===== config.mk =====
export PLATFORM = asap7
export DESIGN_NAME = program_memory
export DESIGN_NICKNAME = d
export VERILOG_FILES = /design/src/rtl/program_memory.sv
export SDC_FILE = /design/constraint.sdc
export NUM_CORES = 2
export LEC_CHECK = 0
export ABC_AREA = 1
export BUFFER_PORTS_ARGS = -buffer_cell BUFx2_ASAP7_75t_R
export CELL_PAD_IN_SITES_DETAIL_PLACEMENT = 0
export CELL_PAD_IN_SITES_GLOBAL_PLACEMENT = 1
export CORE_MARGIN = 2
export CORE_UTILIZATION = 58
export CORNER = TC
export CTS_BUF_LIST = BUFx4_ASAP7_75t_R BUFx8_ASAP7_75t_R
export DETAILED_ROUTE_END_ITERATION = 7
export PLACE_DENSITY = 0.95
export SETUP_SLACK_MARGIN = 10.0
export SLEW_MARGIN = 40
export SYNTH_ARGS = -nofsm -noshare
export SYNTH_HDL_FRONTEND = slang
export SYNTH_SLANG_ARGS = --single-unit

===== constraint.sdc =====
# times in ps, capacitances in fF
create_clock -name clk -period 670 [get_ports clk]
set_input_delay 67 -clock clk [delete_from_list [all_inputs] [get_ports clk]]
set_output_delay 67 -clock clk [all_outputs]
set_load 0.5 [all_outputs]

===== src/rtl/program_memory.sv =====
// Byte-wide program store: a loader streams an image in, then the CPU reads it combinationally.
// memVal has zero-cycle latency; ldReady drops for the whole RUN phase until ldStart restarts a load.
module program_memory #(
   parameter int ADDR_W = 8,
   parameter int DATA_W = 8
) (
   input  logic              clk,
   input  logic              rst,
   input  logic [ADDR_W-1:0] memAddr,
   output logic [DATA_W-1:0] memVal,
   input  logic              ldValid,
   input  logic [DATA_W-1:0] ldData,
   input  logic              ldLast,
   output logic              ldReady,
   input  logic              ldStart,
   output logic              cpuRun,
   output logic [ADDR_W:0]   ldCount
);

   localparam int DEPTH = 1 << ADDR_W;

   typedef enum logic [1:0] {IDLE, LOAD, RUN} state_t;

   state_t            state_q, state_d;
   logic [ADDR_W-1:0] wr_ptr_q, wr_ptr_d;
   logic [ADDR_W:0]   ld_count_q, ld_count_d;
   logic [DATA_W-1:0] mem_q [DEPTH];
   logic              accept;
   logic              wr_full;

   assign ldReady = (state_q != RUN);
   assign accept  = ldValid && ldReady;
   assign wr_full = (wr_ptr_q == {ADDR_W{1'b1}});

   always_ff @(posedge clk or negedge rst) begin
      if (!rst) begin
         state_q    <= IDLE;
         wr_ptr_q   <= '0;
         ld_count_q <= '0;
      end else begin
         state_q    <= state_d;
         wr_ptr_q   <= wr_ptr_d;
         ld_count_q <= ld_count_d;
      end
   end

   // The top address always closes the load so the pointer can never wrap onto byte 0.
   always_comb begin
      state_d    = state_q;
      wr_ptr_d   = wr_ptr_q;
      ld_count_d = ld_count_q;
      case (state_q)
         IDLE, LOAD: begin
            if (accept) begin
               wr_ptr_d   = wr_ptr_q + 1'b1;
               ld_count_d = ld_count_q + 1'b1;
               state_d    = (ldLast || wr_full) ? RUN : LOAD;
            end
         end
         RUN: begin
            if (ldStart) begin
               state_d    = IDLE;
               wr_ptr_d   = '0;
               ld_count_d = '0;
            end
         end
         default: state_d = IDLE;
      endcase
   end

   always_ff @(posedge clk or negedge rst) begin
      if (!rst) begin
         for (int i = 0; i < DEPTH; i++) begin
            mem_q[i] <= '0;
         end
      end else if (accept) begin
         mem_q[wr_ptr_q] <= ldData;
      end
   end

   assign cpuRun  = (state_q == RUN);
   assign memVal  = cpuRun ? mem_q[memAddr] : '0;
   assign ldCount = ld_count_q;

endmodule


==> reports/results.ini <==
[power_and_ir_drop]
power_per_cell_area_nw_per_um2 = 4800
max-vdd-ir-drop_uv = 2790
p_leak_nw = 1350

[synthesis]
synthFlopType = DFFASRHQNx1
synth_seq_cells = 2067
synth_fa_ha_area_share_pct = 0
yosys.area.top_type = DFFASRHQNx1
synth_area_um2 = 1670
yosysWarnings = 1
synth_comb_area_leader = compound AO/OA/AOI/OAI gates
synthArstFlopShare_pct = 100
synth.area.top_cells = DFFASRHQNx1, NOR2x1, AO21x1, OAI21x1, OA21x2
synth_simple_gate_area_share_pct = 18.5
synth_top_area_share_pct = 46.8
synthXorXnorAreaFrac_pct = 0
synth_cells = 11900
synth-compound-area-share_pct = 27.6
avgSynthCellArea_um2 = 0.141
yosysSeqAreaShare_pct = 46.8
ys_types = 35

[drt]
dr.first_iter.drc_count = 2941
wl_per_cell_um = 3.02
vias = 119000
viasPerCell = 8.30
drt-m2-wl_mm = 12.8
ant_nets = 0
drc = 0
wl_m4_mm = 7.76
wl_m3_mm = 21.5
first_pass_iters = 5
wl_mm = 43.1

[clock_tree]
clock_path_buffers = 4
tritoncts = done
h-tree-depth = 4
clkSinkCount = 2067
post_cts_resized = 0
cts-root-buf = BUFx8
clkLatencyLatePin_ps = 135
cts_made_buffers = 243
path_clk_slew_ps = 15

[sta]
fmax_ghz = 1.56
maxSlewHeadroom_pct = 32.7
fin_tns_setup_ps = 0
period_needed_ps = 640
hold_violations = 0
grt_setup_unrepaired = false
slew_violations = 0
post-route-period-util_pct = 95.5
clock_skew_ps = 11.8
tightestPinTransition_ps = 216
setup_viol = 0

[layout]
area_delta_synth_final_pct = 9.14
utilization_pct = 63.7
layout_commonest_cell = NOR2x1
final_cells = 14300
diodes = 0
layout_common_cells = NOR2x1, DFFASRHQNx1, TIEHIx1
nets = 13500
drive_above_1_share_pct = 14.3
design_area_um2 = 1830

[worst_setup_path]
end_kind = primary output
crit_type = input port to primary output
crit_family = buffers and inverters
critical_path_buf_inv_count = 5
rr_endpoint = mem_q[153]
worst_setup_path_start_kind = input port
cpMostUsedCell = OAI21x1
reg2reg_from = state_q[1]
reg2reg_depth = 6
arrival_ps = 573
critical_path.max_fanout = 49
cpPeakStageDelay_ps = 65
reg2reg_slack_ps = 140
cpMaxStageDelayCell = BUFx3
crit_required_ps = 603
crit_chain = BUFx8 > INVx8 > BUFx24 > BUFx3 > OAI21x1 > OAI21x1 > NOR2x1 > OAI21x1 > OAI21x1 > OAI21x1 > NOR2x1 > NOR2x1 > BUFx2

[die]
start_util_pct = 58.4
fp.dieW_um = 57.7
rows = 198
die_area_um2 = 3330
io_pins = 40
die_h_um = 57.7
core_um2 = 2870

[global_routing]
grt_use_m2_pct = 35.2
use_m4_pct = 4.76
grtUsageTotal_pct = 15.0
first_global_vias = 105000
grt_util_m3_pct = 31.4
grt_max_degree = 129
grt_pass1_wl_mm = 63.7
grt.busiest_layer = M2
grt_overflow = 0

[placement]
dpl.hpwl_mm = 26.7
io_buffers = 39
placed_cells = 13800
gp_congestion = 0.598
place_area_um2 = 1740

[job]
drv_cap = 0

[status]
status = finished clean

[hold_path]
hp-class = input port to async pin

[worst max-delay path by stage]
stage,from,end,cells after the start
2_1_floorplan,memAddr[0],memVal[0],14
3_3_place_gp,memAddr[2],memVal[7],12
3_5_place_dp,memAddr[1],memVal[5],15
4_1_cts,memAddr[1],memVal[5],15
5_1_grt,memAddr[1],memVal[5],15
6_report,memAddr[2],memVal[7],13
[per-layer routing]
metal / up-vias / part of all wire (%)
M1: 40100 / -
M2: 66500 / 30
M3: 11200 / 50
M4: 823 / 18
M5: 24 / 2.3
M6: 2 / 0.060
M7: - / 0
[power by group]
part           leakage, nW  internal [mW]  total [mW]  switching (mW)
clock                 88.2           1.83        3.16            1.33
sequential             395           3.50        3.73           0.228
combinational          867          0.747        1.88            1.13
total                 1350           6.08        8.77            2.69
[synthesized netlist by cell type (all sizes together), types with 15 or more instances]
master,number
NAND2,696
AOI21,330
BUF,1089
DFFASRHQN,2067
NOR2,2400
OR2,41
NOR3,20
AND2,84
INV,726
AO21,2015
OAI21,1121
OR3,15
AND3,209
OA21,910
AOI211,120
[stage by stage]
| step | setup slack [ps] | hold slack (ps) | power [mW] |
|---|---|---|---|
| after detailed placement | 75.1 | 63.4 | 5.60 |
| after floorplan | 281 | 45.8 | 5.22 |
| after global placement | 66.0 | 62.2 | 5.55 |
| after CTS | 72.4 | 1.36 | 8.69 |
| final | 30.3 | 15.9 | 8.77 |
| after global routing | 25.9 | 5.93 | 8.96 |
[tightest hold or removal path: cells and delay by family]
kind,cells,cell delay (ps)
buf+inv,6,108
[cell families (layout without fill, tap and decap cells)]
family,Yosys count,count (layout)
compound gates,4515,4515
simple gates,3469,3469
flops,2067,2067
buf+inv,1815,1566
other cells,1,2067
[area by class of cell]
type | instances | area (um2)
Clock inverter | 32 | 2.32
Tie cell | 2067 | 90.4
Sequential cell | 2067 | 784
Fill cell | 14200 | 1040
Inverter | 726 | 32.4
Timing Repair Buffer | 411 | 65.5
Multi-Input combinational cell | 7984 | 771
Tap cell | 596 | 17.4
Clock buffer | 397 | 64.2
[repair_timing]
action	CTS	global route
hold endpoints to repair	573	13
hold buffers	36	3
setup buffers	0	0
[registers in the layout, indices dropped and copies added (netlist names)]
name and cells:
state_q 2, mem_q 2048, ldCount 9, wr_ptr_q 8
(Power assumes the default switching activity.)
